==> src/rtl/winocnn_pkg.sv <==
// Shared types and helpers for the Winograd CNN weight path.
// The address helper packs {od, id, k} with a 4-bit element index k.
package winocnn_pkg;

  typedef enum logic [1:0] {IDLE, LOAD, READY, RUN} wtl_state_t;

  localparam int TILE_ELEMS     = 16;
  localparam int TILES_PER_PAIR = 2;
  localparam int K_W            = 4;

  // Tag carried alongside an outstanding SRAM read.
  typedef struct packed {
    logic       valid;
    logic       sel;
    logic [3:0] k;
  } wtl_tag_t;

  function automatic logic [31:0] wtl_pack_addr(input logic [31:0] od,
                                                input logic [31:0] id,
                                                input logic [3:0]  k,
                                                input int          id_w);
    return (od << (id_w + K_W)) | (id << K_W) | 32'(k);
  endfunction

endpackage

==> src/rtl/wtl_rd_pipe.sv <==
// Read-tag pipeline: delays {valid, tile_sel, k} by READ_LAT cycles so each
// SRAM return lands in the tile slot it was issued for.
module wtl_rd_pipe
  import winocnn_pkg::*;
#(
  parameter int READ_LAT = 1
) (
  input  logic       clk,
  input  logic       reset,
  input  logic       issue_valid_i,
  input  logic       issue_sel_i,
  input  logic [3:0] issue_k_i,
  output logic       ret_valid_o,
  output logic       ret_sel_o,
  output logic [3:0] ret_k_o
);

  generate
    for (genvar gi = 0; gi < READ_LAT; gi++) begin : g_stage
      wtl_tag_t stage_q;
      if (gi == 0) begin : g_head
        always_ff @(posedge clk or posedge reset) begin
          if (reset) stage_q <= '0;
          else       stage_q <= '{valid: issue_valid_i, sel: issue_sel_i, k: issue_k_i};
        end
      end else begin : g_tail
        always_ff @(posedge clk or posedge reset) begin
          if (reset) stage_q <= '0;
          else       stage_q <= g_stage[gi-1].stage_q;
        end
      end
    end
  endgenerate

  assign ret_valid_o = g_stage[READ_LAT-1].stage_q.valid;
  assign ret_sel_o   = g_stage[READ_LAT-1].stage_q.sel;
  assign ret_k_o     = g_stage[READ_LAT-1].stage_q.k;

endmodule

==> src/rtl/weight_tile_loader.sv <==
// Weight-side responder of the prepare/start handshake: fetches one or two
// 4x4 transformed weight tiles from SRAM and holds them for the PE array.
module weight_tile_loader
  import winocnn_pkg::*;
#(
  parameter int DW       = 16,
  parameter int OD_W     = 8,
  parameter int ID_W     = 4,
  parameter int READ_LAT = 1
) (
  input  logic                                   clk,
  input  logic                                   reset,
  input  logic [OD_W-1:0]                        weight_od1_i,
  input  logic [OD_W-1:0]                        weight_od2_i,
  input  logic [ID_W-1:0]                        weight_id_i,
  input  logic [OD_W-1:0]                        total_od_i,
  input  logic                                   weight_prepare_i,
  input  logic                                   weight_start_i,
  output logic                                   weight_ready_o,
  output logic                                   wsram_ren_o,
  output logic [OD_W+ID_W+K_W-1:0]               wsram_addr_o,
  input  logic [DW-1:0]                          wsram_rdata_i,
  output logic                                   tile_valid_o,
  output logic [TILES_PER_PAIR*TILE_ELEMS*DW-1:0] tile_o
);

  localparam int AW = OD_W + ID_W + K_W;

  wtl_state_t      state_q, state_d;
  logic [OD_W-1:0] od1_q, od2_q;
  logic [ID_W-1:0] id_q;
  logic            pair_q;
  logic [5:0]      issue_q;

  logic            start_load, pair_d, issue, last_ret;
  logic [5:0]      n_reads;
  logic [OD_W-1:0] issue_od;
  logic            ret_valid, ret_sel;
  logic [3:0]      ret_k;

  assign start_load = (state_q == IDLE) && weight_prepare_i;
  assign pair_d     = weight_od2_i < total_od_i;
  assign n_reads    = pair_q ? 6'd32 : 6'd16;
  assign issue      = (state_q == LOAD) && (issue_q < n_reads);
  assign issue_od   = issue_q[4] ? od2_q : od1_q;

  assign wsram_ren_o  = issue;
  assign wsram_addr_o = issue ? AW'(wtl_pack_addr(32'(issue_od), 32'(id_q), issue_q[3:0], ID_W))
                              : '0;

  always_ff @(posedge clk or posedge reset) begin
    if (reset) begin
      state_q <= IDLE;
      od1_q   <= '0;
      od2_q   <= '0;
      id_q    <= '0;
      pair_q  <= 1'b0;
      issue_q <= '0;
    end else begin
      state_q <= state_d;
      if (start_load) begin
        od1_q   <= weight_od1_i;
        od2_q   <= weight_od2_i;
        id_q    <= weight_id_i;
        pair_q  <= pair_d;
        issue_q <= '0;
      end else if (issue) begin
        issue_q <= issue_q + 6'd1;
      end
    end
  end

  wtl_rd_pipe #(.READ_LAT(READ_LAT)) u_rd_pipe (
    .clk          (clk),
    .reset        (reset),
    .issue_valid_i(issue),
    .issue_sel_i  (issue_q[4]),
    .issue_k_i    (issue_q[3:0]),
    .ret_valid_o  (ret_valid),
    .ret_sel_o    (ret_sel),
    .ret_k_o      (ret_k)
  );

  // The final return is element 15 of tile2 for a pair, of tile1 otherwise.
  assign last_ret = ret_valid && (ret_sel == pair_q) && (ret_k == 4'd15);

  always_comb begin
    state_d = state_q;
    case (state_q)
      IDLE:    if (weight_prepare_i) state_d = LOAD;
      LOAD:    if (last_ret)         state_d = READY;
      READY:   if (weight_start_i)   state_d = RUN;
      RUN:     if (!weight_start_i)  state_d = IDLE;
      default: state_d = IDLE;
    endcase
  end

  generate
    for (genvar gi = 0; gi < TILES_PER_PAIR * TILE_ELEMS; gi++) begin : g_elem
      logic [DW-1:0] elem_q;
      always_ff @(posedge clk or posedge reset) begin
        if (reset) begin
          elem_q <= '0;
        end else if (ret_valid && ({ret_sel, ret_k} == 5'(gi))) begin
          elem_q <= wsram_rdata_i;
        end else if ((gi >= TILE_ELEMS) && start_load && !pair_d) begin
          elem_q <= '0;
        end
      end
      assign tile_o[gi*DW +: DW] = elem_q;
    end
  endgenerate

  assign weight_ready_o = (state_q == READY);
  assign tile_valid_o   = (state_q == RUN);

endmodule

==> config.mk <==
export PLATFORM = ihp-sg13g2
export DESIGN_NAME = weight_tile_loader
export DESIGN_NICKNAME = d
export VERILOG_FILES = /design/src/rtl/winocnn_pkg.sv /design/src/rtl/wtl_rd_pipe.sv /design/src/rtl/weight_tile_loader.sv
export SDC_FILE = /design/constraint.sdc
export NUM_CORES = 1
export LEC_CHECK = 0
export BUFFER_PORTS_ARGS = -buffer_cell sg13g2_buf_2
export CORE_MARGIN = 24
export CORE_UTILIZATION = 50
export CTS_CLUSTER_SIZE = 4
export DETAILED_ROUTE_END_ITERATION = 12
export PLACE_DENSITY = 0.76
export SETUP_SLACK_MARGIN = 0.1
export SLEW_MARGIN = 20
export SYNTH_ARGS = -nofsm -noshare
export SYNTH_HDL_FRONTEND = slang
export SYNTH_SLANG_ARGS = --single-unit
==> constraint.sdc <==
create_clock -name clk -period 13.5 [get_ports clk]
set_input_delay 2.7 -clock clk [delete_from_list [all_inputs] [get_ports clk]]
set_output_delay 2.7 -clock clk [all_outputs]
set_load 0.01 [all_outputs]
==> results_dict.tcl, run 1 <==
set metrics [dict create \
    drc_errors 0 \
    rsz0062_at_grt "no" \
    htreeDepth 5 \
    cts_buffer_depth 4 \
    fmax_mhz 215 \
    setup_violations 0 \
    cts_root_buf "buf_16" \
    synth_comb_area_leader "multiplexers" \
    cts_resized 0 \
    grt_pass1_wl_um 175000 \
    netlist_area_sq_um 43800 \
    start_kind "input port" \
    netlist_instances 2000 \
    synth.distinct_cells 33 \
    p_leak_nw 2410 \
    dpl.cell_count 2676 \
    drive_gt1_share_pct 30.4 \
    drv_cap 0 \
    required_ps 13720 \
    fin_skew_ps 26.6 \
    period_minus_slack_ps 4650 \
    timing.rr.start "u_rd_pipe.ret_k_o[2]" \
    ys_warn_count 1 \
    area_growth_pct 30.8 \
    muxShareOfSynthArea_pct 11.5 \
    vias_per_cell 6.70 \
    clkSinkCount 547 \
    grt_use_total_pct 13.5 \
    synthSimpleGateAreaFrac_pct 7.46 \
    synth_xor_area_share_pct 0.166 \
    relSlewSlack_pct 67.7 \
    numCtsBuffers 186 \
    via_count 19200 \
    worstHoldStart "issue_q[2]" \
    cp-end-kind "asynchronous set/reset pin" \
    drt_iter0_drc 1597 \
    postCtsSetupBuffers 0 \
    final_util_pct 66.6 \
    status "finished with violations" \
    clk_latency_ps 410 \
    core_sq_um 86100 \
    multi_input_area_sq_um 13200 \
    num-nets-final 2912 \
    max_slew.worst_pin.slew_ps 809 \
    arrival_ps 4870 \
    regArea_sq_um 26800 \
    overflow 0 \
    critPathLaunch "reset" \
    drtAntennaViolNets 0 \
    avgSynthCellArea_sq_um 21.9 \
    io_pins 579 \
    fin_crit_sh_pct 34.4 \
    die-area_sq_um 118000 \
    vdd_drop_max_mv 1.97 \
    cts_tree "built" \
    hold_buffers 0 \
    placed_area_sq_um 48500 \
    dp_hpwl_um 94500 \
    nWellTaps 0 \
    grt_pass1_vias 19500 \
    p_total_mw 7.96 \
    synthesis.nets 2048 \
    hold_viol 0 \
    drv_fanout 1 \
    ys_ff_latch 547 \
    stdcell_count 2872 \
    first_pass_iters 5 \
    io_buffers 578 \
    synth-compound-area-share_pct 11.0 \
    final_cell_mix "buf_2, dfrbpq_1, buf_1" \
    crit_type "input port to asynchronous set/reset pin" \
    dieHeight_um 344 \
    layout_commonest_cell "buf_2" \
    grt_antenna_before_repair 0 \
    cp_max_fo 8 \
    fp.dieW_um 344 \
    cts.reportedPaths.clkPinSlew_ps 20 \
    hp-class "register to register" \
    setup_tns_ps 0 \
    wl_um 126000 \
    failed_checks "max-fanout violations" \
    num_rows 77 \
    antenna_cells 0 \
    grt_max_degree 17 \
    nFillCells 3572 \
    final_area_sq_um 57300 \
    initial_core_util_pct 50.9 \
    place_congestion 0.611 \
    power_density_nw_per_um2 139 \
    slew_viol_final 0 \
    routedWlPerCell_um 43.9 \
    seq_area_frac_synth_pct 61.1 \
]
==> state kept, by name, indices dropped and copies added (netlist names) <==
register and count:
g_elem.elem_q 512, od1_q 8, od2_q 8, issue_q 6, id_q 4, u_rd_pipe.ret_k_o 4
state_q 2, pair_q 1, u_rd_pipe.ret_sel_o 1, u_rd_pipe.ret_valid_o 1
==> kinds of logic after synthesis <==
| logic type | Yosys count |
|---|---|
| and+or+nand+nor | 382 |
| AOI/OAI and AO/OA | 406 |
| DFF | 547 |
| muxes | 277 |
| buffers and inverters | 383 |
| xor gates and xnor gates | 5 |
==> stage by stage <==
step	setup slack, ps	hold slack [ps]
6_report	8850	244
5_1_grt	8750	270
4_1_cts	8900	258
3_5_place_dp	8470	241
3_3_place_gp	8610	237
2_1_floorplan	1410	191
==> per-layer routing <==
layer / GRT usage, % / vias up / wire [um]
Metal3: 21.9 / 729 / 57300
Metal1: - / 9029 / -
Metal2: 32.5 / 9489 / 63200
Metal4: 0.466 / 2 / 5610
Metal5: 0 / - / 26
==> power by group <==
part / switching (mW) / internal, mW
sequential: 0.345 / 3.17
clock: 0.725 / 2.09
combinational: 0.827 / 0.793
==> path summary, 6_finish.rpt <==
| check | cells after the start | to | slack, ps |
|---|---|---|---|
| min in group asynchronous | 2 | g_elem[14].elem_q[13] | 2610 |
| max | 11 | g_elem[5].elem_q[8] | 8850 |
| min reg2reg | 0 | u_rd_pipe.ret_k_o[2] | 240 |
| max in group clk | 13 | g_elem[29].elem_q[13] | 8930 |
| max reg2reg | 8 | g_elem[16].elem_q[2] | 11240 |
| min | 0 | u_rd_pipe.ret_k_o[2] | 240 |
==> area by class of cell <==
cell class,instances,area share (%)
clock inverter,1,0.00949
multi-input combinational,1070,23.0
timing repair buffer,924,13.5
inverter,135,1.28
clock buffer,195,15.4
sequential,547,46.7
==> synth_stat cells (all sizes together) <==
library cell    n  area (sq um)
buf           248          3090
nand2b        138          1260
nor2b          22           214
a22oi           1          10.8
dfrbpq        547         26800
a221oi        131          1900
o21ai         135          1220
nor2          151          1110
inv           135           737
and4            2          29.0
and2           14           127
nand2          25           181
mux2          277          5030
and3           19           241
xnor2           3          43.5
xor2            2          29.0
nor4            1          10.9
a21oi         138          1690
nand3           4          36.3
a21o            1          12.7
nand4           4          43.5
nor3            2          18.1
==> worst max-delay path, cell delays in order <==
cell and delay, ps:
buf_2 60, inv_1 100, buf_1 240, buf_1 230
buf_1 240, buf_1 210, buf_1 180, buf_1 200
buf_1 230, buf_1 220, buf_1 240
(Power assumes the default switching activity.)
==> run 2, diff against run 1 <==
--- a/config.mk
+++ b/config.mk
@@ -5,12 +5,13 @@
 export SDC_FILE = /design/constraint.sdc
 export NUM_CORES = 1
 export LEC_CHECK = 0
+export ABC_AREA = 1
 export BUFFER_PORTS_ARGS = -buffer_cell sg13g2_buf_2
 export CORE_MARGIN = 24
-export CORE_UTILIZATION = 50
+export CORE_UTILIZATION = 49
 export CTS_CLUSTER_SIZE = 4
 export DETAILED_ROUTE_END_ITERATION = 12
-export PLACE_DENSITY = 0.76
+export PLACE_DENSITY = 0.79
 export SETUP_SLACK_MARGIN = 0.1
 export SLEW_MARGIN = 20
 export SYNTH_ARGS = -nofsm -noshare
==> constraint.sdc (replaced) <==
create_clock -name clk -period 3.85 [get_ports clk]
set_input_delay 0.77 -clock clk [delete_from_list [all_inputs] [get_ports clk]]
set_output_delay 0.77 -clock clk [all_outputs]
set_load 0.01 [all_outputs]
==> run 2 against run 1 <==
Net effect: the run still ends with max-fanout violations unresolved; total power rose to 2.9 times the previous value; synthesized cell count up 13%; register-to-register slack got worse by 9300 ps; hold slack got worse by 16 ps; final cell count up 12%; via count is 14% higher.
==> results_dict.tcl, run 2 <==
set metrics [dict create \
    cts.reportedPaths.clkPinSlew_ps 20 \
    rsz0062_at_grt "no" \
    grt_antenna_before_repair 0 \
    drt_iter0_drc 1906 \
    fmax_mhz 427 \
    setup_tns_ps 0 \
    fin_ws_ps 1510 \
    synth-compound-area-share_pct 6.19 \
    dp_hpwl_um 98600 \
    grt_use_total_pct 14.5 \
    postCtsSetupBuffers 0 \
    grt_pass1_wl_um 187000 \
    hold_viol 0 \
    area_growth_pct 35.7 \
    hold_buffers 0 \
    io_pins 579 \
    yosys.area.top_type "dfrbpq_1" \
    crit_type "register to output pin" \
    drive_gt1_share_pct 25.0 \
    vias_per_cell 6.86 \
    clkSinkCount 547 \
    synth_top_area_share_pct 64.6 \
    layout_commonest_cell "nand2_1" \
    worstHoldStart "issue_q[1]" \
    routedWlPerCell_um 41.0 \
    final_cell_mix "nand2_1, buf_2, dfrbpq_1" \
    setup_violations 0 \
    dieHeight_um 339 \
    overflow 0 \
    synthMostInstantiatedCell "nand2_1" \
    relSlewSlack_pct 83.5 \
    metal4_wirelength_um 12100 \
    final_util_pct 67.4 \
    cp_max_fo 8 \
    wl_um 132000 \
    place_congestion 0.622 \
    synth_xor_area_share_pct 0.0350 \
    vdd_drop_max_mv 11.0 \
    clk_latency_ps 400 \
    synthesis.nets 2317 \
    netlist_area_sq_um 41500 \
    largestRegisters "g_elem.elem_q: 512 flops, od1_q: 8 flops, od2_q: 8 flops" \
    hp-class "register to register" \
    drtAntennaViolNets 0 \
    status "finished with violations" \
    htreeDepth 5 \
    drv_fanout 1 \
    fp.dieW_um 339 \
    grt_pass1_vias 21300 \
    cts_buffer_depth 4 \
    required_ps 3080 \
    power_density_nw_per_um2 404 \
    nWellTaps 0 \
    wl_metal2_um 61400 \
    failed_checks "max-fanout violations" \
    arrival_ps 1570 \
    routed.top_layer "Metal5" \
    fin_crit_sh_pct 60.8 \
    max_slew.worst_pin.slew_ps 415 \
    dp_slack_ps 1350 \
    initial_core_util_pct 49.7 \
    start_kind "register" \
    netlist_instances 2269 \
    avgSynthCellArea_sq_um 18.3 \
    cp-end-kind "output pin" \
    seq_area_frac_synth_pct 64.6 \
    synthSimpleGateAreaFrac_pct 22.7 \
    p_leak_nw 2280 \
    metal3_length_um 57300 \
    cts_root_buf "buf_16" \
    synth_area_leaders "dfrbpq_1, nand2_1, nand4_1" \
    drv_cap 0 \
    largest-register "g_elem.elem_q" \
    ys_ff_latch 547 \
    slew_viol_final 0 \
    num-nets-final 3252 \
    ys_warn_count 1 \
    antenna_cells 0 \
    synthFlopType "dfrbpq_1" \
    die-area_sq_um 115000 \
    cts_tree "built" \
    io_buffers 578 \
    period_minus_slack_ps 2340 \
    fin_skew_ps 17.3 \
    critPathLaunch "state_q[0]" \
    timing.rr.start "state_q[0]" \
    synth.distinct_cells 28 \
    core_sq_um 83400 \
    cts_resized 0 \
    synth_common_cells "nand2_1, dfrbpq_1, nand4_1" \
    via_count 22000 \
    num_rows 76 \
    numCtsBuffers 186 \
    synth_comb_area_leader "simple AND/OR/NAND/NOR gates" \
    first_pass_iters 5 \
    grt_max_degree 17 \
    drc_errors 0 \
    largest_reg_flops 512 \
    muxShareOfSynthArea_pct 0.525 \
]
## run 2: logic make-up after synthesis
family                 after synthesis
buffers and inverters              273
flip-flops                         547
AND/OR/NAND/NOR                   1155
multiplexers                        12
XOR/XNOR                             1
AO/OA/AOI/OAI                      281
## run 2: layout make-up
type	instances	area (sq um)
repair buffers	961	8030
clock inverters	1	5.44
fillers	3486	27200
clock buffers	195	8850
flip-flops and latches	547	26800
inverters	59	363
multi-input cells	1449	12200
## run 2: worst max-delay path, cell delays in order, from the launching register on
cell	delay, ps
dfrbpq_1	240
nor2b_1	200
nand2b_1	170
buf_1	190
buf_1	170
a21oi_1	110
buf_2	110
## run 2: layer usage
layer   vias to the layer above  global-route usage [%]
Metal2                    10700                    34.7
Metal4                       48                    1.74
Metal1                     9917                       -
Metal5                        -                   0.297
Metal3                     1369                    22.5
## run 2: worst paths after layout
check | to | slack, ps | cells past startpoint
setup / recovery | wsram_addr_o[13] | 1510 | 6
hold / removal | u_rd_pipe.ret_k_o[1] | 230 | 0
setup reg to reg | g_elem[22].elem_q[12] | 1920 | 10
hold reg to reg | u_rd_pipe.ret_k_o[1] | 230 | 0
max in group asynchronous | g_elem[10].elem_q[5] | 2100 | 7
min in group asynchronous | g_elem[15].elem_q[0] | 760 | 3
## run 2: per-stage QoR
step	power, mW	hold WS [ps]	std cells	cell area, sq um
4_1_cts	22.7	232	3212	56300
3_5_place_dp	12.7	230	3016	47400
2_1_floorplan	11.2	200	2269	41500
5_1_grt	23.3	238	3212	56300
6_report	22.7	228	3212	56300
3_3_place_gp	12.6	224	3016	47400
## run 2: where the power goes
group,switching [mW],internal [mW]
logic,1.76,1.13
registers,0.621,9.35
clock network,2.53,7.34
==> run 3, diff against run 2 <==
--- a/config.mk
+++ b/config.mk
@@ -5,13 +5,13 @@
 export SDC_FILE = /design/constraint.sdc
 export NUM_CORES = 1
 export LEC_CHECK = 0
-export ABC_AREA = 1
+export ABC_AREA = 0
 export BUFFER_PORTS_ARGS = -buffer_cell sg13g2_buf_2
 export CORE_MARGIN = 24
 export CORE_UTILIZATION = 49
 export CTS_CLUSTER_SIZE = 4
 export DETAILED_ROUTE_END_ITERATION = 12
-export PLACE_DENSITY = 0.79
+export PLACE_DENSITY = 0.78
 export SETUP_SLACK_MARGIN = 0.1
 export SLEW_MARGIN = 20
 export SYNTH_ARGS = -nofsm -noshare
==> constraint.sdc (replaced) <==
create_clock -name clk -period 2.15 [get_ports clk]
set_input_delay 0.43 -clock clk [delete_from_list [all_inputs] [get_ports clk]]
set_output_delay 0.43 -clock clk [all_outputs]
set_load 0.01 [all_outputs]
==> run 3 against run 2 <==
Net effect: the flow still finishes with violations (max-fanout violations); routed wire length fell by 0.28%; critical path type unchanged; total power up 120%; via count shrank 10%; non-clock buffer count grew 27; clock power grew 79%; first-iteration DRC count shrank 14%; hold slack lost 6.3 ps; register-to-register slack lost 1500 ps; flip-flop and latch count is the same; utilization shrank 1.7 points; final cell count is 8.6% lower; clock skew rose by 5.7 ps.
==> results_dict.tcl, run 3 (synthesis gave the netlist of run 1 again) <==
set metrics [dict create \
    drc_errors 0 \
    setup_violations 0 \
    cts_resized 0 \
    cts_buffer_depth 4 \
    max_slew.worst_pin.slew_ps 499 \
    fp.dieW_um 347 \
    routedWlPerCell_um 44.8 \
    whs_path_depth 2 \
    dieHeight_um 347 \
    num_rows 78 \
    worst_hold_slack_ps 222 \
    arrival_ps 1380 \
    grt_pass1_wl_um 184000 \
    failed_checks "max-fanout violations" \
    first_pass_iters 8 \
    postCtsSetupBuffers 0 \
    regArea_sq_um 26800 \
    vias_per_cell 6.74 \
    via_count 19800 \
    vdd_drop_max_mv 24.9 \
    antenna_cells 0 \
    setup_tns_ps 0 \
    metal4_wirelength_um 6320 \
    hp-class "input port to register" \
    overflow 0 \
    power_density_nw_per_um2 865 \
    drt_iter0_drc 1644 \
    numCtsBuffers 186 \
    grt_max_degree 17 \
    largestRegisters "g_elem.elem_q: 512 flops, od1_q: 8 flops, od2_q: 8 flops" \
    nFillCells 3643 \
    crit_type "register to output pin" \
    required_ps 1720 \
    largest-register "g_elem.elem_q" \
    dp_hpwl_um 96700 \
    fin_crit_sh_pct 84.2 \
    drtAntennaViolNets 0 \
    start_kind "register" \
    nWellTaps 0 \
    initial_core_util_pct 49.7 \
    final_util_pct 65.8 \
    cts.reportedPaths.clkPinSlew_ps 20 \
    cts_root_buf "buf_16" \
    drv_cap 0 \
    grt_pass1_vias 19900 \
    drive_gt1_share_pct 31.2 \
    htreeDepth 5 \
    place_congestion 0.636 \
    metal3_length_um 58300 \
    layout_commonest_cell "buf_2" \
    relSlewSlack_pct 80.1 \
    cts_tree "built" \
    wl_um 131000 \
    die-area_sq_um 120000 \
    largest_reg_flops 512 \
    period_minus_slack_ps 1810 \
    slew_viol_final 0 \
    clk_latency_ps 400 \
    cp_max_fo 8 \
    fin_skew_ps 23.1 \
    num-nets-final 2976 \
    p_leak_nw 2520 \
    grt_antenna_before_repair 0 \
    reg2regPathDepth 5 \
    drv_fanout 1 \
    grt_use_total_pct 13.8 \
    io_pins 579 \
    io_buffers 578 \
    status "finished with violations" \
    clkSinkCount 547 \
    final_cell_mix "buf_2, dfrbpq_1, buf_1" \
    wl_metal2_um 66700 \
    multi_input_area_sq_um 13200 \
    core_sq_um 88200 \
    hold_viol 0 \
    fmax_mhz 553 \
    hold_buffers 0 \
    rsz0062_at_grt "no" \
    cp-end-kind "output pin" \
    area_growth_pct 32.3 \
]
run 3: cell type report:
class / count / share of cell area (%)
Clock inverter: 1 / 0.00939
Clock buffer: 195 / 15.3
Inverter: 135 / 1.29
Timing Repair Buffer: 988 / 14.5
Multi-Input combinational cell: 1070 / 22.8
Sequential cell: 547 / 46.2
run 3: routing by layer:
| metal | global-route usage [%] | up-vias | share of wire [%] |
|---|---|---|---|
| Metal2 | 33.5 | 9787 | 51 |
| Metal3 | 21.9 | 823 | 44 |
| Metal4 | 0.833 | 8 | 4.8 |
| Metal5 | 0.0309 | - | 0.12 |
| Metal1 | - | 9163 | - |
run 3: metrics by stage:
step | setup WS (ps) | cell area (sq um) | cells | total power, mW
after floorplan | 313 | 43800 | 2000 | 26.7
after global placement | 215 | 49100 | 2740 | 31.8
after detailed placement | 200 | 49100 | 2740 | 32.1
after CTS | 309 | 58000 | 2936 | 50.1
after global routing | 140 | 58000 | 2936 | 51.6
final | 340 | 58000 | 2936 | 50.2
run 3: worst paths after layout:
kind,start,end,slack (ps)
hold reg to reg,issue_q[2],u_rd_pipe.ret_k_o[2],260
hold / removal,weight_id_i[0],id_q[0],220
min in group asynchronous,reset,g_elem[13].elem_q[0],410
setup / recovery,issue_q[4],wsram_addr_o[0],340
setup reg to reg,u_rd_pipe.ret_k_o[2],g_elem[5].elem_q[0],400
max in group asynchronous,reset,g_elem[0].elem_q[2],1040
run 3: power by group:
group | switching, mW | internal, mW | total, mW
Sequential | 2.19 | 19.9 | 22.1
Clock | 4.57 | 13.1 | 17.7
Combinational | 5.29 | 5.06 | 10.3
run 3: worst max-delay path, stage by stage, from the launching register on:
cell,delay (ps)
dfrbpq_1,230
nand2b_1,60
nand3_1,120
inv_2,100
buf_1,190
and2_1,170
buf_2,110
